This run uses the ASAP7 PDK with modified .lib files. The gates' delay, capacitance and power values were changed, so the results differ from those of the original ASAP7. The other PDK files (.lef, .gds, wire RC) are unchanged.

[config.mk]
export PLATFORM = asap7
export DESIGN_NAME = ccff_loader
export DESIGN_NICKNAME = d
export VERILOG_FILES = /design/src/rtl/ccff_loader.sv
export SDC_FILE = /design/constraint.sdc
export NUM_CORES = 1
export LEC_CHECK = 0
export ABC_AREA = 0
export BUFFER_PORTS_ARGS = -buffer_cell BUFx2_ASAP7_75t_R
export CAP_MARGIN = 20
export CORE_MARGIN = 1
export CORE_UTILIZATION = 51
export CORNER = TC
export DETAILED_ROUTE_END_ITERATION = 10
export PLACE_DENSITY = 0.88
export REMOVE_ABC_BUFFERS = 1
export SETUP_SLACK_MARGIN = 30.0
export SLEW_MARGIN = 0
export SYNTH_ARGS = -nofsm -noshare
export SYNTH_HDL_FRONTEND = slang
export SYNTH_SLANG_ARGS = --single-unit
export TC_NLDM_LIB_FILES = /design/modified/asap7sc7p5t_AO_RVT_TT_nldm_211120.lib /design/modified/asap7sc7p5t_INVBUF_RVT_TT_nldm_220122.lib /design/modified/asap7sc7p5t_OA_RVT_TT_nldm_211120.lib /design/modified/asap7sc7p5t_SIMPLE_RVT_TT_nldm_211120.lib /design/modified/asap7sc7p5t_SEQ_RVT_TT_nldm_220123.lib
[constraint.sdc]
# times in ps, capacitances in fF
create_clock -name prog_clk -period 267 [get_ports prog_clk]
set_clock_uncertainty 20 [all_clocks]
set_input_delay 0 -clock prog_clk [delete_from_list [all_inputs] [get_ports prog_clk]]
set_output_delay 0 -clock prog_clk [all_outputs]
set_load 0.5 [all_outputs]
[src/rtl/ccff_loader.sv]
// ----------------------------------------------------------------------------
// ccff_loader
//
// Serial loader for a configuration flip-flop (ccff) chain. Configuration
// bytes arrive on a valid/ready stream and are shifted LSB-first into the
// chain head, one bit per prog_clk cycle, until exactly CHAIN_LEN bits have
// been shifted. Byte 0 is shifted first. Only the low bits of the final byte
// that fit the chain are used, and its upper bits are discarded.
//
// Optional feature (macro CCFF_READBACK_EN): after the load, the chain is
// recirculated once (tail fed back into head). The recirculated bits are
// packed LSB-first into bytes on out_data/out_valid/out_ready. Without the
// macro, out_data/out_valid are tied to 0 and out_ready is ignored.
//
// Parameters
//   CHAIN_LEN      number of flops in the target chain (1..65535)
//
// Ports
//   prog_clk       programming clock; all state changes on its rising edge
//   pReset         synchronous active-high reset
//   start          one-cycle load request (ignored while busy)
//   in_data[7:0]   configuration byte
//   in_valid       in_data valid
//   in_ready       byte accepted when in_valid && in_ready
//   ccff_head      serial bit into the chain head
//   ccff_shift_en  chain captures ccff_head at the end of a cycle where this is 1
//   ccff_tail      serial bit out of the chain tail
//   out_data[7:0]  readback byte (0 without CCFF_READBACK_EN)
//   out_valid      readback byte valid (0 without CCFF_READBACK_EN)
//   out_ready      readback consumer ready
//   busy           high in any state other than IDLE
//   done           one-cycle completion pulse
// ----------------------------------------------------------------------------
module ccff_loader #(
    parameter int CHAIN_LEN = 64
) (
    input  logic       prog_clk,
    input  logic       pReset,
    input  logic       start,
    input  logic [7:0] in_data,
    input  logic       in_valid,
    output logic       in_ready,
    output logic       ccff_head,
    output logic       ccff_shift_en,
    input  logic       ccff_tail,
    output logic [7:0] out_data,
    output logic       out_valid,
    input  logic       out_ready,
    output logic       busy,
    output logic       done
);
    localparam int NB        = (CHAIN_LEN + 7) / 8;
    localparam int LAST_BITS = CHAIN_LEN - 8 * (NB - 1);
    localparam int BW        = $clog2(CHAIN_LEN + 1);
    localparam int NBW       = $clog2(NB + 1);

    localparam logic [BW-1:0]  LAST_BIT_IDX   = BW'(CHAIN_LEN - 1);
    localparam logic [NBW-1:0] NB_L           = NBW'(NB);
    localparam logic [NBW-1:0] LAST_BYTE_IDX  = NBW'(NB - 1);
    localparam logic [3:0]     LAST_BYTE_BITS = 4'(LAST_BITS);

    localparam logic [1:0] S_IDLE     = 2'd0;
    localparam logic [1:0] S_LOAD     = 2'd1;
`ifdef CCFF_READBACK_EN
    localparam logic [1:0] S_READBACK = 2'd2;
`endif
    localparam logic [1:0] S_DONE     = 2'd3;

    logic [1:0]     state;
    logic [7:0]     shift_buf;   // bit 0 is the next bit to leave
    logic [3:0]     buf_cnt;     // bits still to shift out of shift_buf
    logic [NBW-1:0] byte_cnt;    // bytes accepted in this load
    logic [BW-1:0]  bit_cnt;     // bits shifted into the chain in this load

    logic load_shift;
    logic accept;
    logic load_last;
    logic rb_shift;

    // NOTE: shifting is gated by pReset so that the reset edge itself never
    // moves the chain; without this the chain would capture one more bit on
    // the edge that aborts the load.
    always_comb begin
        load_shift = (state == S_LOAD) && (buf_cnt != 4'd0) && !pReset;
        // buf_cnt == 1 means the last buffered bit leaves this cycle, so the
        // next byte can be loaded in the same cycle for back-to-back bytes.
        in_ready   = (state == S_LOAD) && (buf_cnt <= 4'd1) && (byte_cnt < NB_L) && !pReset;
        accept     = in_valid && in_ready;
        load_last  = load_shift && (bit_cnt == LAST_BIT_IDX);
    end

`ifdef CCFF_READBACK_EN
    localparam logic [BW-1:0] CHAIN_LEN_L = BW'(CHAIN_LEN);

    logic [BW-1:0] rb_cnt;    // bits recirculated so far
    logic [2:0]    rb_idx;    // next bit position in rb_data
    logic [7:0]    rb_data;
    logic          rb_valid;
    logic          rb_hs;

    assign rb_shift = (state == S_READBACK) && !rb_valid && (rb_cnt != CHAIN_LEN_L) && !pReset;
    assign rb_hs    = rb_valid && out_ready;

    always_ff @(posedge prog_clk) begin
        if (pReset || (state == S_IDLE)) begin
            rb_cnt   <= '0;
            rb_idx   <= '0;
            rb_data  <= '0;
            rb_valid <= 1'b0;
        end else if (rb_shift) begin
            rb_data[rb_idx] <= ccff_tail;
            rb_idx          <= rb_idx + 3'd1;
            rb_cnt          <= rb_cnt + 1'b1;
            // A full byte, or the final partial byte (its upper bits stay 0).
            if ((rb_idx == 3'd7) || (rb_cnt == LAST_BIT_IDX)) begin
                rb_valid <= 1'b1;
            end
        end else if (rb_hs) begin
            rb_valid <= 1'b0;
            rb_data  <= '0;
            rb_idx   <= '0;
        end
    end

    assign out_data  = rb_data;
    assign out_valid = rb_valid;
`else
    assign rb_shift  = 1'b0;
    assign out_data  = 8'h00;
    assign out_valid = 1'b0;

    logic unused_inputs;
    assign unused_inputs = ^{ccff_tail, out_ready};
`endif

    // NOTE: all sequential state uses non-blocking assignments so every
    // register samples pre-edge values regardless of statement order.
    always_ff @(posedge prog_clk) begin
        if (pReset) begin
            state     <= S_IDLE;
            shift_buf <= '0;
            buf_cnt   <= '0;
            byte_cnt  <= '0;
            bit_cnt   <= '0;
        end else begin
            case (state)
                S_IDLE: begin
                    if (start) begin
                        state     <= S_LOAD;
                        shift_buf <= '0;
                        buf_cnt   <= '0;
                        byte_cnt  <= '0;
                        bit_cnt   <= '0;
                    end
                end
                S_LOAD: begin
                    if (accept) begin
                        shift_buf <= in_data;
                        buf_cnt   <= (byte_cnt == LAST_BYTE_IDX) ? LAST_BYTE_BITS : 4'd8;
                        byte_cnt  <= byte_cnt + 1'b1;
                    end else if (load_shift) begin
                        shift_buf <= shift_buf >> 1;
                        buf_cnt   <= buf_cnt - 4'd1;
                    end
                    if (load_shift) begin
                        bit_cnt <= bit_cnt + 1'b1;
                    end
                    if (load_last) begin
`ifdef CCFF_READBACK_EN
                        state <= S_READBACK;
`else
                        state <= S_DONE;
`endif
                    end
                end
`ifdef CCFF_READBACK_EN
                S_READBACK: begin
                    if (rb_hs && (rb_cnt == CHAIN_LEN_L)) begin
                        state <= S_DONE;
                    end
                end
`endif
                default: state <= S_IDLE;   // DONE lasts exactly one cycle
            endcase
        end
    end

    // NOTE: the default assignment first keeps this combinational block from
    // inferring a latch on paths that do not drive ccff_head.
    always_comb begin
        ccff_head = 1'b0;
        if (load_shift) begin
            ccff_head = shift_buf[0];
        end
`ifdef CCFF_READBACK_EN
        else if (state == S_READBACK) begin
            ccff_head = ccff_tail;
        end
`endif
    end

    assign ccff_shift_en = load_shift || rb_shift;
    assign busy          = (state != S_IDLE);
    assign done          = (state == S_DONE);

endmodule
[asap7_excerpts/config.mk]
# Excerpt of asap7/config.mk
# A value set with ?= is a default, which the design's own settings replace.
export DONT_USE_CELLS          = *x1p*_ASAP7* *xp*_ASAP7*
export DONT_USE_CELLS          += SDF* ICG*
export PLACE_DENSITY ?= 0.60
export MIN_ROUTING_LAYER       ?= M2
export MIN_CLK_ROUTING_LAYER   ?= M4
export MAX_ROUTING_LAYER       ?= M7
[asap7_excerpts/tech.lef]
# Excerpt of asap7/lef/asap7_tech_1x_201209.lef
LAYER M2
  TYPE ROUTING ;
  DIRECTION HORIZONTAL ;
  WIDTH 0.018 ;
  PITCH 0.045 0.036 ;
END M2
LAYER M3
  TYPE ROUTING ;
  DIRECTION VERTICAL ;
  PITCH 0.036 ;
  WIDTH 0.018 ;
END M3
LAYER M4
  TYPE ROUTING ;
  DIRECTION HORIZONTAL ;
  PITCH 0.048 ;
  WIDTH 0.024 ;
END M4
LAYER M5
  TYPE ROUTING ;
  DIRECTION VERTICAL ;
  PITCH 0.048 ;
  WIDTH 0.024 ;
END M5
LAYER M6
  TYPE ROUTING ;
  DIRECTION HORIZONTAL ;
  PITCH 0.064 ;
  WIDTH 0.032 ;
END M6
LAYER M7
  TYPE ROUTING ;
  DIRECTION VERTICAL ;
  PITCH 0.064 ;
  WIDTH 0.032 ;
  TYPE ROUTING ;
  DIRECTION VERTICAL ;
END M7
# Excerpt of asap7/lef/asap7sc7p5t_28_R_1x_220121a.lef
SITE asap7sc7p5t
  CLASS CORE ;
  SIZE 0.054 BY 0.270 ;
END asap7sc7p5t
[asap7_excerpts/setRC.tcl]
# Excerpt of asap7/setRC.tcl
# kohm/um and fF/um, for estimates until the routed wires are extracted.
set_layer_rc -layer M2 -resistance 4.62311E-02 -capacitance 1.84542E-01
set_layer_rc -layer M3 -resistance 3.63251E-02 -capacitance 1.53955E-01
set_layer_rc -layer M4 -resistance 2.03083E-02 -capacitance 1.89434E-01
set_layer_rc -layer M5 -resistance 1.93005E-02 -capacitance 1.71593E-01
set_layer_rc -layer M6 -resistance 1.18619E-02 -capacitance 1.76146E-01
set_layer_rc -layer M7 -resistance 1.25311E-02 -capacitance 1.47030E-01
set_wire_rc -signal -resistance 3.23151E-02 -capacitance 1.73323E-01
set_wire_rc -clock -resistance 5.13971E-02 -capacitance 1.44549E-01
[asap7_excerpts/modified/cells.lib]
/* modified .lib: these are not the original PDK's values */
/* An excerpt, not the whole library; the values are the modified ones that the flow read. It holds,
   for a selection of cell families, the type with the most total area after synthesis of run 1.
   Some cells of the worst setup path after layout of run 1 are included. Some of that path's arcs
   have their delay table, with only the index points near the path's slews and loads. Where several
   tables fit an arc's edges, the slowest sets its delay; tables that set no delay on this path are
   left out. Further tables are examples, with their first few index points only. Units and nominal
   conditions, the same in each file, are given once. Everything else is left out. */
/* /design/modified/asap7sc7p5t_AO_RVT_TT_nldm_211120.lib (modified) */
library (asap7sc7p5t_AO_RVT_TT_nldm_211120) {
  delay_model : table_lookup;
  capacitive_load_unit (1,ff);
  leakage_power_unit : "1pW";
  time_unit : "1ps";
  voltage_unit : "1V";
  nom_voltage : 0.7;
  lu_table_template (delay_template_7x7_x1) {
    variable_1 : input_net_transition;
    variable_2 : total_output_net_capacitance;
  }
  power_lut_template (power_template_7x7_x1) {
    variable_1 : input_transition_time;
    variable_2 : total_output_net_capacitance;
  }
  cell (AO21x1_ASAP7_75t_R) {
    area : 0.08748;
    leakage_power () {
      value : 122.546;
    }
    pin (Y) {
      direction : output;
      function : "(A1 * A2) + (B)";
      internal_power () {
        related_pin : "B";
        when : "(!A1 * !A2)";
        rise_power (power_template_7x7_x1) {
          index_1 ("5, 10");
          index_2 ("0.72, 1.44, 2.88");
          values ( \
            "0.0970291, 0.100921, 0.104107", \
            "0.0930355, 0.0967075, 0.100011" \
          );
        }
      }
    }
    pin (A1) {
      direction : input;
      capacitance : 0.583826;
    }
    pin (A2) {
      direction : input;
      capacitance : 0.598521;
    }
    pin (B) {
      direction : input;
      capacitance : 0.599274;
    }
  }
  cell (AO221x1_ASAP7_75t_R) {
    area : 0.1458;
    pin (Y) {
      direction : output;
      function : "(A1 * A2) + (B1 * B2) + (C)";
      timing () {
        related_pin : "B1";
        timing_sense : positive_unate;
        timing_type : combinational;
        when : "(A1 * !A2 * B2 * !C)";
        cell_fall (delay_template_7x7_x1) {
          index_1 ("10, 20, 40");
          index_2 ("0.72, 1.44");
          values ( \
            "21.3856, 24.1075", \
            "23.4106, 26.1295", \
            "27.8116, 30.5727" \
          );
        }
      }
    }
    pin (A1) {
      direction : input;
      capacitance : 0.495506;
    }
    pin (A2) {
      direction : input;
      capacitance : 0.459486;
    }
    pin (B1) {
      direction : input;
      capacitance : 0.543728;
    }
    pin (B2) {
      direction : input;
      capacitance : 0.509202;
    }
    pin (C) {
      direction : input;
      capacitance : 0.505741;
    }
  }
}
/* /design/modified/asap7sc7p5t_INVBUF_RVT_TT_nldm_220122.lib (modified) */
library (asap7sc7p5t_INVBUF_RVT_TT_nldm_211120) {
  lu_table_template (delay_template_7x7_x1) {
    variable_1 : input_net_transition;
    variable_2 : total_output_net_capacitance;
  }
  cell (BUFx2_ASAP7_75t_R) {
    area : 0.0729;
    leakage_power () {
      value : 152.797;
    }
    pin (Y) {
      direction : output;
      function : "A";
    }
    pin (A) {
      direction : input;
      capacitance : 0.528936;
    }
  }
  cell (BUFx3_ASAP7_75t_R) {
    area : 0.08748;
    pin (Y) {
      direction : output;
      function : "A";
      timing () {
        related_pin : "A";
        timing_sense : positive_unate;
        timing_type : combinational;
        cell_rise (delay_template_7x7_x1) {
          index_1 ("5, 10, 20, 40, 80");
          index_2 ("1.44, 2.88, 5.76");
          values ( \
            "14.8758, 17.2107, 21.3054", \
            "16.5948, 18.918, 23.0101", \
            "19.7873, 22.0875, 26.1522", \
            "24.8583, 27.2269, 31.3596", \
            "31.7028, 34.2004, 38.3714" \
          );
        }
      }
    }
    pin (A) {
      direction : input;
      capacitance : 0.623294;
    }
  }
  cell (INVx1_ASAP7_75t_R) {
    area : 0.04374;
    leakage_power () {
      value : 50.6472;
    }
    pin (Y) {
      direction : output;
      function : "!A";
      timing () {
        related_pin : "A";
        timing_sense : negative_unate;
        timing_type : combinational;
        cell_rise (delay_template_7x7_x1) {
          index_1 ("5, 10");
          index_2 ("0.72, 1.44, 2.88");
          values ( \
            "7.80508, 11.1206, 17.6003", \
            "9.83028, 13.126, 19.5636" \
          );
        }
      }
    }
    pin (A) {
      direction : input;
      capacitance : 0.533138;
    }
  }
}
/* /design/modified/asap7sc7p5t_OA_RVT_TT_nldm_211120.lib (modified) */
library (asap7sc7p5t_OA_RVT_TT_nldm_211120) {
  lu_table_template (delay_template_7x7_x1) {
    variable_1 : input_net_transition;
    variable_2 : total_output_net_capacitance;
  }
  cell (OA211x2_ASAP7_75t_R) {
    area : 0.11664;
    leakage_power () {
      value : 190.135;
    }
    pin (Y) {
      direction : output;
      function : "(A1 * B * C) + (A2 * B * C)";
      timing () {
        related_pin : "B";
        timing_sense : positive_unate;
        timing_type : combinational;
        when : "(A1 * A2 * C)";
        cell_fall (delay_template_7x7_x1) {
          index_1 ("5, 10");
          index_2 ("1.44, 2.88, 5.76");
          values ( \
            "37.8972, 42.227, 49.1694", \
            "39.7822, 44.1483, 51.0498" \
          );
        }
      }
    }
    pin (A1) {
      direction : input;
      capacitance : 0.517378;
    }
    pin (A2) {
      direction : input;
      capacitance : 0.547922;
    }
    pin (B) {
      direction : input;
      capacitance : 0.417441;
    }
    pin (C) {
      direction : input;
      capacitance : 0.428721;
    }
  }
}
/* /design/modified/asap7sc7p5t_SIMPLE_RVT_TT_nldm_211120.lib (modified) */
library (asap7sc7p5t_SIMPLE_RVT_TT_nldm_211120) {
  lu_table_template (delay_template_7x7_x1) {
    variable_1 : input_net_transition;
    variable_2 : total_output_net_capacitance;
  }
  power_lut_template (power_template_7x7_x1) {
    variable_1 : input_transition_time;
    variable_2 : total_output_net_capacitance;
  }
  cell (AND3x1_ASAP7_75t_R) {
    area : 0.08748;
    leakage_power () {
      value : 156.178;
    }
    pin (Y) {
      direction : output;
      function : "(A * B * C)";
      timing () {
        related_pin : "B";
        timing_sense : positive_unate;
        timing_type : combinational;
        cell_rise (delay_template_7x7_x1) {
          index_1 ("5, 10");
          index_2 ("1.44, 2.88, 5.76");
          values ( \
            "24.3026, 30.1878, 40.9336", \
            "25.3337, 31.2055, 41.9678" \
          );
        }
      }
    }
    pin (A) {
      direction : input;
      capacitance : 0.524882;
    }
    pin (B) {
      direction : input;
      capacitance : 0.492183;
    }
    pin (C) {
      direction : input;
      capacitance : 0.491538;
    }
  }
  cell (NAND2x1_ASAP7_75t_R) {
    area : 0.08748;
    leakage_power () {
      value : 93.9726;
    }
    pin (Y) {
      direction : output;
      function : "(!A) + (!B)";
      timing () {
        related_pin : "A";
        timing_sense : negative_unate;
        timing_type : combinational;
        cell_rise (delay_template_7x7_x1) {
          index_1 ("5, 10");
          index_2 ("0.72, 1.44, 2.88");
          values ( \
            "10.5846, 13.6081, 19.5053", \
            "12.3343, 15.4571, 21.3345" \
          );
        }
      }
    }
    pin (A) {
      direction : input;
      capacitance : 0.831754;
    }
    pin (B) {
      direction : input;
      capacitance : 0.831878;
    }
  }
  cell (NOR2x1_ASAP7_75t_R) {
    area : 0.08748;
    leakage_power () {
      value : 96.8341;
    }
    pin (Y) {
      direction : output;
      function : "(!A * !B)";
      timing () {
        related_pin : "A";
        timing_sense : negative_unate;
        timing_type : combinational;
        cell_rise (delay_template_7x7_x1) {
          index_1 ("5, 10");
          index_2 ("0.72, 1.44");
          values ( \
            "7.78677, 10.1407", \
            "9.04829, 11.4208" \
          );
        }
      }
      internal_power () {
        related_pin : "B";
        rise_power (power_template_7x7_x1) {
          index_1 ("5, 10");
          index_2 ("0.72, 1.44");
          values ( \
            "0.239485, 0.244179", \
            "0.231893, 0.239114" \
          );
        }
      }
    }
    pin (A) {
      direction : input;
      capacitance : 1.12152;
    }
    pin (B) {
      direction : input;
      capacitance : 1.13924;
    }
  }
  cell (OR3x1_ASAP7_75t_R) {
    area : 0.08748;
    leakage_power () {
      value : 142.253;
    }
    pin (Y) {
      direction : output;
      function : "(A) + (B) + (C)";
      timing () {
        related_pin : "A";
        timing_sense : positive_unate;
        timing_type : combinational;
        cell_rise (delay_template_7x7_x1) {
          index_1 ("5, 10, 20");
          index_2 ("0.72, 1.44, 2.88");
          values ( \
            "15.0343, 18.4924, 25.0642", \
            "16.9279, 20.3794, 26.9616", \
            "20.1766, 23.6365, 30.2259" \
          );
        }
      }
    }
    pin (A) {
      direction : input;
      capacitance : 0.443632;
    }
    pin (B) {
      direction : input;
      capacitance : 0.414797;
    }
    pin (C) {
      direction : input;
      capacitance : 0.415011;
    }
  }
  cell (TIELOx1_ASAP7_75t_R) {
    area : 0.04374;
    leakage_power () {
      value : 2.40061;
    }
    pin (L) {
      direction : output;
      function : "0";
    }
  }
  cell (XNOR2x2_ASAP7_75t_R) {
    area : 0.16038;
    leakage_power () {
      value : 290.941;
    }
    pin (Y) {
      direction : output;
      function : "(A * B) + (!A * !B)";
      timing () {
        related_pin : "B";
        timing_sense : negative_unate;
        timing_type : combinational;
        when : "!A";
        cell_fall (delay_template_7x7_x1) {
          index_1 ("5, 10, 20");
          index_2 ("1.44, 2.88, 5.76");
          values ( \
            "41.638, 46.0962, 53.3446", \
            "43.448, 47.865, 55.1198", \
            "46.6506, 51.0973, 58.3425" \
          );
        }
      }
    }
    pin (A) {
      direction : input;
      capacitance : 0.914296;
    }
    pin (B) {
      direction : input;
      capacitance : 0.883927;
    }
  }
}
/* /design/modified/asap7sc7p5t_SEQ_RVT_TT_nldm_220123.lib (modified) */
library (asap7sc7p5t_SEQ_RVT_TT_nldm_220123) {
  lu_table_template (delay_template_7x7) {
    variable_1 : input_net_transition;
    variable_2 : total_output_net_capacitance;
  }
  power_lut_template (passive_power_template_7x1) {
    variable_1 : input_transition_time;
  }
  cell (DFFHQNx1_ASAP7_75t_R) {
    area : 0.2916;
    leakage_power () {
      value : 379.066;
    }
    pin (QN) {
      direction : output;
      function : "IQN";
      timing () {
        related_pin : "CLK";
        timing_sense : non_unate;
        timing_type : rising_edge;
        cell_rise (delay_template_7x7) {
          index_1 ("20, 40, 80");
          index_2 ("1.44, 2.88, 5.76");
          values ( \
            "65.2618, 74.3896, 89.6925", \
            "71.4753, 80.6096, 95.9076", \
            "80.0175, 89.1574, 104.46" \
          );
        }
      }
    }
    pin (CLK) {
      direction : input;
      capacitance : 0.493725;
      internal_power () {
        when : "(!D * !QN)";
        fall_power (passive_power_template_7x1) {
          index_1 ("5, 10");
          values ( \
            "0.682866, 0.678782" \
          );
        }
      }
    }
    pin (D) {
      direction : input;
      capacitance : 0.581175;
    }
    ff (IQN,IQNN) {
      clocked_on : "CLK";
      next_state : "!D";
    }
  }
}
(results with the modified .lib)
=== After elaboration in Yosys (flattened, before gate mapping) ===
Cells that the tools add are included.

* Add/subtract/negate cells: 3
* Magnitude comparators: 2
* Equal/unequal tests: 8
* Muxes and demuxes: 17
* Reduce and logical (&&, ||, !) cells: 16

{| class="wikitable"
|+ Operator list
! cell !! number
|-
| 8-bit two-way mux || 3
|-
| 4-bit two-way mux || 4
|-
| 4-bit one-hot mux with 2 select lines || 2
|-
| 8-bit one-hot mux with 2 select lines || 1
|-
| 7-bit two-way mux || 2
|-
| 7-bit one-hot mux with 2 select lines || 1
|-
| 3-bit AND reduction || 3
|-
| 2-bit != test (second input constant) || 4
|-
| 7-bit by 1-bit adder with 7-bit output (second input constant) || 1
|-
| 7-bit by 6-bit == test with 1-bit output (second input constant) || 1
|-
| 1-bit logical AND || 7
|-
| 4-bit by 1-bit adder with 4-bit output (second input constant) || 1
|-
| 4-bit by 1-bit less-or-equal comparator with 1-bit output (second input constant) || 1
|-
| 4-bit < comparator (second input constant) || 1
|-
| 2-bit two-way mux || 2
|-
| 2-bit one-hot mux with 2 select lines || 1
|-
| 2-bit nonzero test || 2
|-
| 4-bit nonzero test || 1
|-
| 4-bit by 1-bit subtractor with 4-bit output (second input constant) || 1
|-
| 3-bit != test (second input constant) || 1
|-
| 2-bit by 1-bit == test with 1-bit output (second input constant) || 1
|-
| 2-bit == test (second input constant) || 1
|-
| 2-bit zero test || 1
|-
| 2-bit AND reduction || 1
|-
| other kinds (2) || 2
|}

* Flip-flop bits (word level): 25
* Input port bits: 14
* Output and inout bits: 14
* Word-level logic and storage cells: 51

=== Depth between registers and ports, before layout ===
Gate-level depths: netlist of run 1.

* Word-level depth: 7
* Mapped depth: 7
* Mapped depth without buffers: 5

=== Least setup slack after synthesis of run 1 ===
Ideal clock, no wire load.

* Path type: register to register
* Start point: reg buf_cnt[2]
* End point: reg byte_cnt[1]
* Setup time: 15.6 ps
* Arrival: 236.9 ps
* Data required time: 231.4 ps
* Setup slack: -5.6 ps
* Cell stages (with the launch flop): 7
* Path buffers: 2
* Cells stage by stage: DFFHQNx1 > AND5x2 > AND2x2 > BUFx6f > BUFx6f > AND5x1 > AO21x2

* Longest elaborated chain between the ends: 7

{| class="wikitable"
|+ Ends and longest elaborated chain
! item !! RTL line !! RTL
|-
| start: declaration || 71 || <nowiki>logic [3:0] buf_cnt;</nowiki>
|-
| start signal: assignment || 159 || <nowiki>buf_cnt <= (byte_cnt == LAST_BYTE_IDX) ? LAST_BYTE_BITS : 4'd8;</nowiki>
|-
| start signal: assignment || 163 || <nowiki>buf_cnt <= buf_cnt - 4'd1;</nowiki>
|-
| 4-bit by 1-bit less-or-equal comparator with 1-bit output || 87 || <nowiki>in_ready = (state == S_LOAD) && (buf_cnt <= 4'd1) && (byte_cnt < NB_L) && !pReset;</nowiki>
|-
| 1-bit logical AND (3 in a row) || 87 ||
|-
| 1-bit logical AND || 88 || <nowiki>accept = in_valid && in_ready;</nowiki>
|-
| 2-bit != test (no source line) || - ||
|-
| 3-bit AND reduction (no source line) || - ||
|-
| end signal: assignment || 160 || <nowiki>byte_cnt <= byte_cnt + 1'b1;</nowiki>
|-
| end: declaration || 72 || <nowiki>logic [NBW-1:0] byte_cnt;</nowiki>
|}

No other way between the ends.
A chain may end at the register's enable or synchronous reset.

=== Worst setup path after layout of run 1 ===
* Start point: reg buf_cnt[1]
* End point: reg buf_cnt[3]

* Longest elaborated chain between the ends: 7

{| class="wikitable"
|+ Ends and longest elaborated chain
! item !! RTL line
|-
| 4-bit by 1-bit less-or-equal comparator with 1-bit output || 87
|-
| 1-bit logical AND (3 in a row) || 87
|-
| 1-bit logical AND || 88
|-
| 3-bit != test (no source line) / 4-bit two-way mux (equally long branches) || -
|-
| 3-bit AND reduction (no source line) / 4-bit one-hot mux with 2 select lines (equally long branches) || -
|}

Several ways; a longest one is shown, not always the timed one. The select of a mux whose other input is x is not followed.

=== Cells and area after synthesis of run 1, for the excerpt's cell types ===
{| class="wikitable"
|+ Instances and area
! cell type !! number !! total area (sq um)
|-
| DFFHQNx1 || 25 || 7.290
|-
| AO21x1 || 17 || 1.487
|-
| NOR2x1 || 14 || 1.225
|-
| INVx1 || 23 || 1.006
|-
| BUFx2 || 12 || 0.875
|-
| NAND2x1 || 10 || 0.875
|-
| AND3x1 || 9 || 0.787
|-
| OR3x1 || 6 || 0.525
|-
| OA211x2 || 4 || 0.467
|-
| AO221x1 || 2 || 0.292
|-
| XNOR2x2 || 1 || 0.160
|-
| BUFx3 || 1 || 0.087
|-
| TIELOx1 || 1 || 0.044
|-
| other types (18) || 51 || 5.934
|-
| total || 176 || 21.054
|}

=== Worst setup path after layout of run 1, arc by arc ===
Extracted parasitics: loads include the wires, and delays are computed at the effective capacitance, not at the whole load.

* Path type: register to register
* Launch clock arrival: 49.3 ps

{| class="wikitable"
|+ Arcs
! cell type !! timing arc !! transitions !! wire delay to the input (ps) !! slew at the input (ps) !! fanout !! load capacitance (fF) !! arc delay (ps) !! output arrival (ps)
|-
| DFFHQNx1 || CLK->QN || rise->rise || 0.0 || 44.6 || 2 || 1.45 || 72.5 || 121.8
|-
| BUFx3 || A->Y || rise->rise || 0.1 || 28.4 || 4 || 3.69 || 25.2 || 147.2
|-
| BUFx3 || A->Y || rise->rise || 0.4 || 15.3 || 2 || 1.79 || 18.8 || 166.4
|-
| BUFx3 || A->Y || rise->rise || 0.2 || 9.6 || 2 || 1.71 || 16.9 || 183.5
|-
| AND3x1 || B->Y || rise->rise || 0.1 || 9.2 || 2 || 1.70 || 26.2 || 209.7
|-
| XNOR2x2 || B->Y || rise->fall || 0.1 || 19.3 || 1 || 0.86 || 44.6 || 254.5
|-
| AO221x1 || B1->Y || fall->fall || 0.1 || 12.0 || 1 || 0.53 || 21.0 || 275.6
|-
| OA211x2 || B->Y || fall->fall || 0.0 || 8.4 || 1 || 0.82 || 37.3 || 312.9
|}

* Arrival: 313.0 ps
* Data required time: 298.2 ps
* Setup slack: -14.7 ps

(results with the modified .lib)
==> flow_metrics.tcl, run 1 <==
set metrics [dict create \
    status "finished with violations" \
    failed_checks "negative setup slack" \
    final_cells 309 \
    r2r_setup_slack_ps -15 \
    gp_congestion 0.475 \
    antenna_cells 0 \
    rows 23 \
    finalSetupViolCount 19 \
    p_leak_nw 35.4 \
    period_share_pct 106 \
    start_util_pct 53.2 \
    fp.dieH_um 8.43 \
    crit_end "buf_cnt[3]" \
    timing.rr.end "buf_cnt[3]" \
    core_um2 39.6 \
    synth_cells 176 \
    cts_buffers 3 \
    synthFlopType "DFFHQNx1" \
    yosysWarnings 1 \
    critPathTopFamily "flip-flops" \
    clk_path_buf_depth 2 \
    die_x_um 8.43 \
    clock-sinks 25 \
    tightest_slew_ps 60.5 \
    startpoint_type "flip-flop" \
    place_inst 247 \
    synth_seq_cells 25 \
    grt_pass1_wl_um 768 \
    syn2layout_area_growth_pct 40.6 \
    gr-total-overflow 0 \
    crit_slowest_cell "DFFHQNx1" \
    ctsRootBufferMaster "BUFx2" \
    fill_cells 198 \
    worstSetupPathType "reg2reg" \
    worstPathMaxFanout 4 \
    wirelength_um 484 \
    clock_latency_ps 50 \
    fmax_mhz 3550 \
    crit_path_cell_trace "BUFx3 -> BUFx3 -> BUFx3 -> AND3x1 -> XNOR2x2 -> AO221x1 -> OA211x2" \
    maxCapViolCount 0 \
    layout-drive-gt1-share_pct 46.8 \
    wire_per_inst_um 1.57 \
    timing.slew.headroom_pct 81.1 \
    r2r-start "buf_cnt[1]" \
    htreeDepth 1 \
    syn_area_um2 21.1 \
    dpl_worst_slack_ps -2.71 \
    yosys.cell_types.count 31 \
    drtPass1Iterations 2 \
    setup.worst_path.end_class "flip-flop" \
    required_ps 298 \
    dieArea_um2 71.0 \
    final_util_pct 74.8 \
    ant_nets 0 \
    io_pins 28 \
    dpl.hpwl_um 286 \
    grt_max_degree 16 \
    clk_pin_slew_ps 45 \
    dr_wl_m4_um 45 \
    worstHoldPathCells 6 \
    crit_buf_inv 3 \
    setup_slack_ps -14.7 \
    track_usage_pct 8.36 \
    m3_length_um 256 \
    r2r_cells 7 \
    crit_start "buf_cnt[1]" \
    cp_num_cells 7 \
    num_vias 1923 \
    drc 0 \
    drt-m2-wl_um 168 \
    synth-async-reset-ratio_pct 0 \
    final.min_clock_period_ps 282 \
    cts_tree "done" \
    path_common_cell "BUFx3" \
    ir_worst_vdd_uv 3850 \
    drt-initial-drc-count 37 \
    drv_slew 0 \
    holdCritPathClass "in2reg" \
    place.port_buffers 16 \
    avgViaCountPerCell 6.22 \
    avgSynthCellArea_um2 0.120 \
    rsz0062_at_grt "yes" \
    p_per_area_nw_per_um2 9890 \
    critPathMaxStageDelay_ps 72 \
    worstPathArrival_ps 313 \
    ys_seq_area_share_pct 34.6 \
    grt_pass1_vias 1772 \
    finalNetCount 278 \
    report.final.hold_viol_count 0 \
]
-- cell type report --
cell class                 count  area (um2)  area share [%]
sequential                    25        7.29            24.6
tap                           46        1.34            4.53
timing repair buffer          92        7.67            25.9
clock buffer                   3       0.219           0.739
multi-input combinational    108        11.5            38.7
tie                            9       0.394            1.33
inverter                      25        1.17            3.94
clock inverter                 1      0.0729           0.246
-- tightest hold or removal path, stage by stage --
cell	delay, ps
BUFx2	14
BUFx2	19
INVx1	9
OR4x1	24
OA22x2	24
NOR2x1	7
-- cell families (layout without fill, tap and decap cells) --
group                  count (synthesis)  in the layout  synth area share (%)
AO/OA/AOI/OAI                         51             51                  26.6
XOR/XNOR                               1              1                 0.762
other                                  1              9                 0.208
AND/OR/NAND/NOR                       56             56                  25.1
buffers and inverters                 42            121                  12.7
flip-flops                            25             25                  34.6
-- synth_stat cells (5+ instances only) --
library cell  number  area [um2]
OR3x1              6       0.525
AND3x1             9       0.787
DFFHQNx1          25        7.29
NOR2x1            14        1.22
INVx1             23        1.01
AO21x1            17        1.49
OR4x1              5       0.510
AOI21x1            8       0.933
NAND2x1           10       0.875
BUFx2             12       0.875
AO32x1            10        1.17
-- state kept, by name (all words and copies together) (netlist names) --
signal / flops
byte_cnt: 4
bit_cnt: 7
buf_cnt: 4
shift_buf: 8
state: 2
-- layer usage --
metal | up-vias | track usage, % | part of all wire (%)
M7 | - | 0 | 0
M6 | 0 | 0 | 0
M5 | 0 | 1.51 | 2.7
M4 | 19 | 1.74 | 9.3
M3 | 121 | 18.6 | 53
M2 | 1018 | 18.5 | 35
M1 | 765 | - | -
-- worst min path at each step --
stage                              end  slack, ps        from
after floorplan             bit_cnt[3]        -28      pReset
after global placement    shift_buf[4]         12  in_data[4]
after detailed placement  shift_buf[3]         11  in_data[3]
after CTS                 shift_buf[7]        0.5    in_valid
after global routing      shift_buf[7]          3    in_valid
final                     shift_buf[7]          2    in_valid
-- metrics by stage --
| step | total power [W] | area (um2) | setup TNS [ps] | hold slack, ps |
|---|---|---|---|---|
| after global routing | 0.000300 | 29.6 | -242 | 2.84 |
| after global placement | 0.000217 | 24.2 | 0 | 11.6 |
| final | 0.000293 | 29.6 | -146 | 2.47 |
| after detailed placement | 0.000217 | 24.2 | -3.16 | 11.5 |
| after CTS | 0.000282 | 28.9 | -89.1 | 0.546 |
| after floorplan | 0.000197 | 19.9 | -110 | -28.0 |
-- power breakdown --
part	internal, W	leakage, nW	switching (W)
registers	0.000138	9.08	0.00000296
clock network	0.0000142	0.305	0.0000357
logic	0.0000594	26.0	0.0000421
-- repair_timing --
item | 4_1_cts | 5_1_grt
setup buffers | 11 | 6
endpoints found under the setup margin | 27 | 27
pin swaps | 14 | 5
hold endpoints to repair | 24 | 0
gates cloned | 1 | 0
resized for setup | 11 | 4
hold buffers | 40 | 0
-- cell usage in the layout, fill, tap and decap left out, types with 2 or more instances in the layout --
cell type | Yosys | routed
AND2x2 | 4 | 3
AND2x4 | 1 | 2
AND3x1 | 9 | 7
AND3x4 | 0 | 2
AO21x1 | 17 | 17
AO221x1 | 2 | 2
AO32x1 | 10 | 10
AOI21x1 | 8 | 8
BUFx2 | 12 | 57
BUFx3 | 1 | 31
BUFx6f | 3 | 7
DFFHQNx1 | 25 | 25
INVx1 | 23 | 23
INVx3 | 2 | 2
NAND2x1 | 10 | 8
NAND2x2 | 0 | 2
NOR2x1 | 14 | 14
OA211x2 | 4 | 4
OA21x2 | 3 | 3
OAI21x1 | 3 | 3
OR2x2 | 4 | 4
OR3x1 | 6 | 6
OR4x1 | 5 | 5
TIELOx1 | 1 | 9
Power figures use the tool's default switching activity.
==> run 2, diff against run 1 <==
--- a/config.mk
+++ b/config.mk
@@ -7,12 +7,12 @@
 export LEC_CHECK = 0
 export ABC_AREA = 0
 export BUFFER_PORTS_ARGS = -buffer_cell BUFx2_ASAP7_75t_R
-export CAP_MARGIN = 20
+export CAP_MARGIN = 5
 export CORE_MARGIN = 1
-export CORE_UTILIZATION = 51
+export CORE_UTILIZATION = 55
 export CORNER = TC
 export DETAILED_ROUTE_END_ITERATION = 10
-export PLACE_DENSITY = 0.88
+export PLACE_DENSITY = 0.9
 export REMOVE_ABC_BUFFERS = 1
 export SETUP_SLACK_MARGIN = 30.0
 export SLEW_MARGIN = 0
==> constraint.sdc (replaced) <==
# times in ps, capacitances in fF
create_clock -name prog_clk -period 280 [get_ports prog_clk]
set_clock_uncertainty 20 [all_clocks]
set_input_delay 0 -clock prog_clk [delete_from_list [all_inputs] [get_ports prog_clk]]
set_output_delay 0 -clock prog_clk [all_outputs]
set_load 0.5 [all_outputs]
(results with the modified .lib)
==> run 2 against run 1 <==
  * The flow now finishes without violations
  * Clock-buffer cell count is the same
  * Register-to-register slack gained 27 ps
  * Largest cell class unchanged
  * Wire length grew 3.7%
  * Highest routed layer unchanged
  * Sequential power shrank 4%
  * Non-clock buffer count shrank 9
  * Flip-flop and latch count is the same
==> flow_metrics.tcl, run 2 (same netlist as run 1, synthesis figures left out) <==
set metrics [dict create \
    timing.slew.headroom_pct 81.1 \
    clock_latency_ps 51 \
    gr-total-overflow 0 \
    htreeDepth 1 \
    ir_worst_vdd_uv 3270 \
    drv_slew 0 \
    worstPathMaxFanout 5 \
    start_util_pct 57.6 \
    ant_nets 0 \
    place.port_buffers 16 \
    finalNetCount 269 \
    fp.dieH_um 8.19 \
    worstSetupPathType "reg2out" \
    required_ps 260 \
    clk_path_buf_depth 2 \
    dpl_cell_area_um2 23.3 \
    reg_top3 "shift_buf: 8 flops, bit_cnt: 7 flops" \
    wire_per_inst_um 1.68 \
    layout-drive-gt1-share_pct 45.3 \
    rows 22 \
    path_common_cell "BUFx6f" \
    report.final.hold_viol_count 0 \
    largest_register "shift_buf" \
    worstPathArrival_ps 258 \
    avgViaCountPerCell 6.52 \
    setup_slack_ps 2.30 \
    layout_common_cells "BUFx2 (60), DFFHQNx1 (25), INVx1 (23), BUFx3 (21), AO21x1 (17)" \
    p_total_w 0.000271 \
    dieArea_um2 67.0 \
    critPathMaxStageDelay_ps 83 \
    maxCapViolCount 0 \
    antenna_cells 0 \
    holdCritPathClass "in2reg" \
    wirelength_um 502 \
    ctsRootBufferMaster "BUFx2" \
    fmax_mhz 3600 \
    stdcell_area_um2 28.7 \
    period_share_pct 99.2 \
    grt_pass1_vias 1862 \
    drt-initial-drc-count 45 \
    holdWs_ps 5.99 \
    track_usage_pct 9.06 \
    crit_path_cell_trace "AND4x2 -> OR4x1 -> BUFx6f -> INVx5 -> BUFx6f" \
    clk_pin_slew_ps 45 \
    drtPass1Iterations 3 \
    crit_slowest_cell "DFFHQNx1" \
    num_vias 1944 \
    clock-sinks 25 \
    dpl_worst_slack_ps 11.2 \
    gp_congestion 0.486 \
    final.min_clock_period_ps 278 \
    cts_tree "done" \
    status "complete, no violations" \
    die_x_um 8.19 \
    cts_buffers 3 \
    setup.worst_path.end_class "output port" \
    drc 0 \
    startpoint_type "flip-flop" \
    finalSetupViolCount 0 \
    rsz0062_at_grt "yes" \
    tightest_slew_ps 60.4 \
    dpl.hpwl_um 282 \
    final_common_cell "BUFx2" \
    syn2layout_area_growth_pct 36.5 \
    critPathTopFamily "flip-flops" \
    tns_ps 0 \
    p_per_area_nw_per_um2 9440 \
    crit_buf_inv 3 \
    io_pins 28 \
    largest_reg_flops 8 \
    core_um2 36.6 \
    grt_pass1_wl_um 798 \
    p_leak_nw 33.4 \
    grt_max_degree 19 \
]
-- run 2: cell count changes in the layout (fill, tap and decap cells not counted), sizes merged --
cell	delta
BUF	-9
-- run 2: power by group --
part,total (W),switching [W],internal [W]
logic,0.0000869,0.0000374,0.0000495
clock network,0.0000481,0.0000346,0.0000135
registers,0.000136,0.00000414,0.000132
total,0.000271,0.0000761,0.000195
-- run 2: per-layer routing --
metal / global-route usage, % / wire [um] / vias up
M1: - / - / 747
M2: 16.6 / 158 / 1022
M3: 22.4 / 273 / 152
M4: 2.03 / 55 / 23
M5: 2.45 / 15 / 0
M6: 0 / 0 / 0
M7: 0 / 0 / -
-- run 2: repair_timing --
| action | in CTS | in global routing |
|---|---|---|
| hold buffers | 43 | 0 |
| resized for setup | 9 | 7 |
| setup buffers | 9 | 4 |
| endpoints found under the setup margin | 24 | 27 |
| endpoints found under the hold margin | 24 | 0 |
| gates cloned | 1 | 0 |
| pin swaps | 8 | 10 |
-- run 2: worst paths after layout --
path	from	endpoint	slack, ps	depth (start not counted)
min	in_valid	shift_buf[7]	6	6
max	buf_cnt[2]	ccff_shift_en	2	5
max reg2reg	buf_cnt[2]	shift_buf[6]	12	5
min reg2reg	bit_cnt[6]	bit_cnt[6]	42	1
-- run 2: tightest hold or removal path: stages --
cell	delay, ps
BUFx2	15
BUFx2	19
INVx1	9
OR4x1	26
OA22x2	25
NOR2x1	7
-- run 2: per-stage QoR --
step	cells	utilization, %
global route	298	78.6
global placement	237	63.6
floorplan	167	-
CTS	294	76.4
finish	298	78.6
detailed placement	237	63.6
-- run 2: final cells by class --
type / count / area [um2]
fill: 145 / 7.83
multi-input combinational: 108 / 11.6
clock buffer: 3 / 0.219
tie: 9 / 0.394
sequential: 25 / 7.29
timing repair buffer: 83 / 6.72
clock inverter: 1 / 0.0729
inverter: 25 / 1.20
tap: 44 / 1.28
==> run 3, diff against run 2 <==
--- a/config.mk
+++ b/config.mk
@@ -8,8 +8,10 @@
 export ABC_AREA = 0
 export BUFFER_PORTS_ARGS = -buffer_cell BUFx2_ASAP7_75t_R
 export CAP_MARGIN = 5
+export CELL_PAD_IN_SITES_DETAIL_PLACEMENT = 0
+export CELL_PAD_IN_SITES_GLOBAL_PLACEMENT = 1
 export CORE_MARGIN = 1
-export CORE_UTILIZATION = 55
+export CORE_UTILIZATION = 43
 export CORNER = TC
 export DETAILED_ROUTE_END_ITERATION = 10
 export PLACE_DENSITY = 0.9
(results with the modified .lib)
==> run 3 against run 2 <==
  * Via count down 7.3%
  * Non-clock buffer count rose by 3
  * Global-route usage is 2.7 points lower
  * Final cell count up 3.0%
  * Critical path depth up 1
  * Sequential power is essentially flat
  * Wire length fell by 18%
  * Maximum frequency rose by 1.1%
  * Power increased by 0.26%
  * Critical path type is now reg2reg
  * Highest routed layer unchanged
==> flow_metrics.tcl, run 3 (same netlist as run 1, synthesis figures left out) <==
set metrics [dict create \
    fill_cells 234 \
    finalSetupViolCount 0 \
    min_from "in_valid" \
    holdCritPathClass "in2reg" \
    rsz0062_at_grt "yes" \
    r2r_cells 6 \
    final.min_clock_period_ps 275 \
    antenna_cells 0 \
    timing.rr.end "shift_buf[0]" \
    ir_worst_vdd_uv 2750 \
    final_common_cell "BUFx2" \
    htreeDepth 1 \
    finalNetCount 272 \
    timing.slew.headroom_pct 81.1 \
    rows 25 \
    holdWs_ps 2.48 \
    fp.dieH_um 9.00 \
    dieArea_um2 80.9 \
    worstSetupPathType "reg2reg" \
    fmax_mhz 3640 \
    worstPathArrival_ps 294 \
    r2r-start "buf_cnt[1]" \
    cts_tree "done" \
    r2r_setup_slack_ps 5 \
    cts_buffers 3 \
    clk_path_buf_depth 2 \
    syn2layout_area_growth_pct 37.3 \
    reg_top3 "shift_buf: 8 flops, bit_cnt: 7 flops" \
    final-seq-area_um2 7.29 \
    drc 0 \
    grt_pass1_vias 1652 \
    hold_end "shift_buf[7]" \
    num_vias 1802 \
    multi_input_area_um2 11.2 \
    grt_pass1_wl_um 670 \
    worstHoldPathCells 6 \
    drtPass1Iterations 2 \
    largest_reg_flops 8 \
    track_usage_pct 6.33 \
    wirelength_um 410 \
    clock_latency_ps 50 \
    ant_nets 0 \
    dpl.hpwl_um 264 \
    seqPwrFrac_pct 49.9 \
    drt-initial-drc-count 21 \
    stdcell_area_um2 28.9 \
    p_leak_nw 33.9 \
    clk_pin_slew_ps 46 \
    largest_register "shift_buf" \
    dpl_cell_area_um2 23.9 \
    avgViaCountPerCell 5.87 \
    report.final.hold_viol_count 0 \
    tns_ps 0 \
    core_um2 47.0 \
    drv_slew 0 \
    maxCapViolCount 0 \
    switchingPower_w 0.0000749 \
    p_per_area_nw_per_um2 9410 \
    status "complete, no violations" \
    p_total_w 0.000272 \
    place.port_buffers 16 \
    ctsRootBufferMaster "BUFx2" \
    io_pins 28 \
    clock-sinks 25 \
    gr-total-overflow 0 \
    die_x_um 9.00 \
    setup.worst_path.end_class "flip-flop" \
    tightest_slew_ps 60.5 \
    period_share_pct 98.1 \
    layout-drive-gt1-share_pct 44.7 \
    required_ps 299 \
    start_util_pct 44.8 \
    p_sw_share_pct 27.5 \
    combPwrFrac_pct 31.7 \
    layout_common_cells "BUFx2 (58), DFFHQNx1 (25), BUFx3 (25), INVx1 (23), AO21x1 (17)" \
    internal_power_w 0.000197 \
    gp_congestion 0.482 \
    wire_per_inst_um 1.34 \
    grt_max_degree 16 \
    worstPathMaxFanout 8 \
    pwr-share-clk_pct 18.4 \
    startpoint_type "flip-flop" \
]
[run 3: cell count changes in the layout (fill, tap and decap cells not counted)]
cell,delta
AND2x2,+1
AND2x6,-1
AND3x1,+2
AND3x2,-1
AND3x4,-1
AND5x1,+1
AND5x2,-1
BUFx2,-2
BUFx3,+4
BUFx6f,+1
INVx4,-1
INVx6,+1
[run 3: what timing repair did]
| action | 4_1_cts | 5_1_grt |
|---|---|---|
| gates cloned | 1 | 0 |
| resized for setup | 7 | 6 |
| hold endpoints to repair | 24 | 0 |
| setup buffers | 7 | 5 |
| hold buffers | 42 | 0 |
| setup endpoints to repair | 25 | 26 |
| pin swaps | 16 | 9 |
[run 3: area by class of cell]
cell class,count,share of cell area [%]
tap,50,5.05
sequential,25,25.2
multi-input combinational,108,38.6
clock buffer,3,0.757
clock inverter,1,0.353
timing repair buffer,86,24.5
inverter,25,4.14
tie,9,1.36
[run 3: worst max path at each step]
stage	startpoint	end	slack, ps	depth (start not counted)
final	buf_cnt[1]	shift_buf[0]	5	6
after detailed placement	buf_cnt[1]	buf_cnt[0]	3	6
after floorplan	buf_cnt[2]	buf_cnt[3]	-9	5
after global placement	buf_cnt[1]	bit_cnt[5]	4	6
after CTS	buf_cnt[1]	shift_buf[3]	4	6
after global routing	buf_cnt[1]	buf_cnt[0]	-0.6	7
[run 3: power by group through the flow]
| stage | Combinational [W] | Clock, W | Sequential [W] |
|---|---|---|---|
| 2_1_floorplan | 0.0000448 | 0 | 0.000143 |
| 3_3_place_gp | 0.0000630 | 0 | 0.000143 |
| 4_1_cts | 0.0000801 | 0.0000510 | 0.000136 |
| 6_report | 0.0000861 | 0.0000502 | 0.000136 |
| 5_1_grt | 0.0000897 | 0.0000534 | 0.000136 |
| 3_5_place_dp | 0.0000628 | 0 | 0.000143 |
[run 3: critical path, stage by stage (launching register included)]
cell      delay, ps
DFFHQNx1         77
BUFx3            28
AND5x2           23
OA211x2          42
AOI221x1         22
BUFx3            31
AO32x1           20
[run 3: metal layers]
metal | vias to the layer above | wire length (um) | GRT usage [%]
M1 | 753 | - | -
M5 | 0 | 14 | 1.98
M6 | 0 | 0 | 0
M2 | 938 | 161 | 14.5
M3 | 94 | 200 | 12.6
M7 | - | 0 | 0
M4 | 17 | 32 | 1.52
[run 3: stage by stage]
step / utilization [%] / std cells / setup WS, ps
after floorplan: - / 167 / -8.95
after global placement: 50.9 / 248 / 4.07
after detailed placement: 50.9 / 248 / 2.81
after CTS: 60.1 / 302 / 3.66
after global routing: 61.5 / 307 / -0.598
final: 61.5 / 307 / 5.46
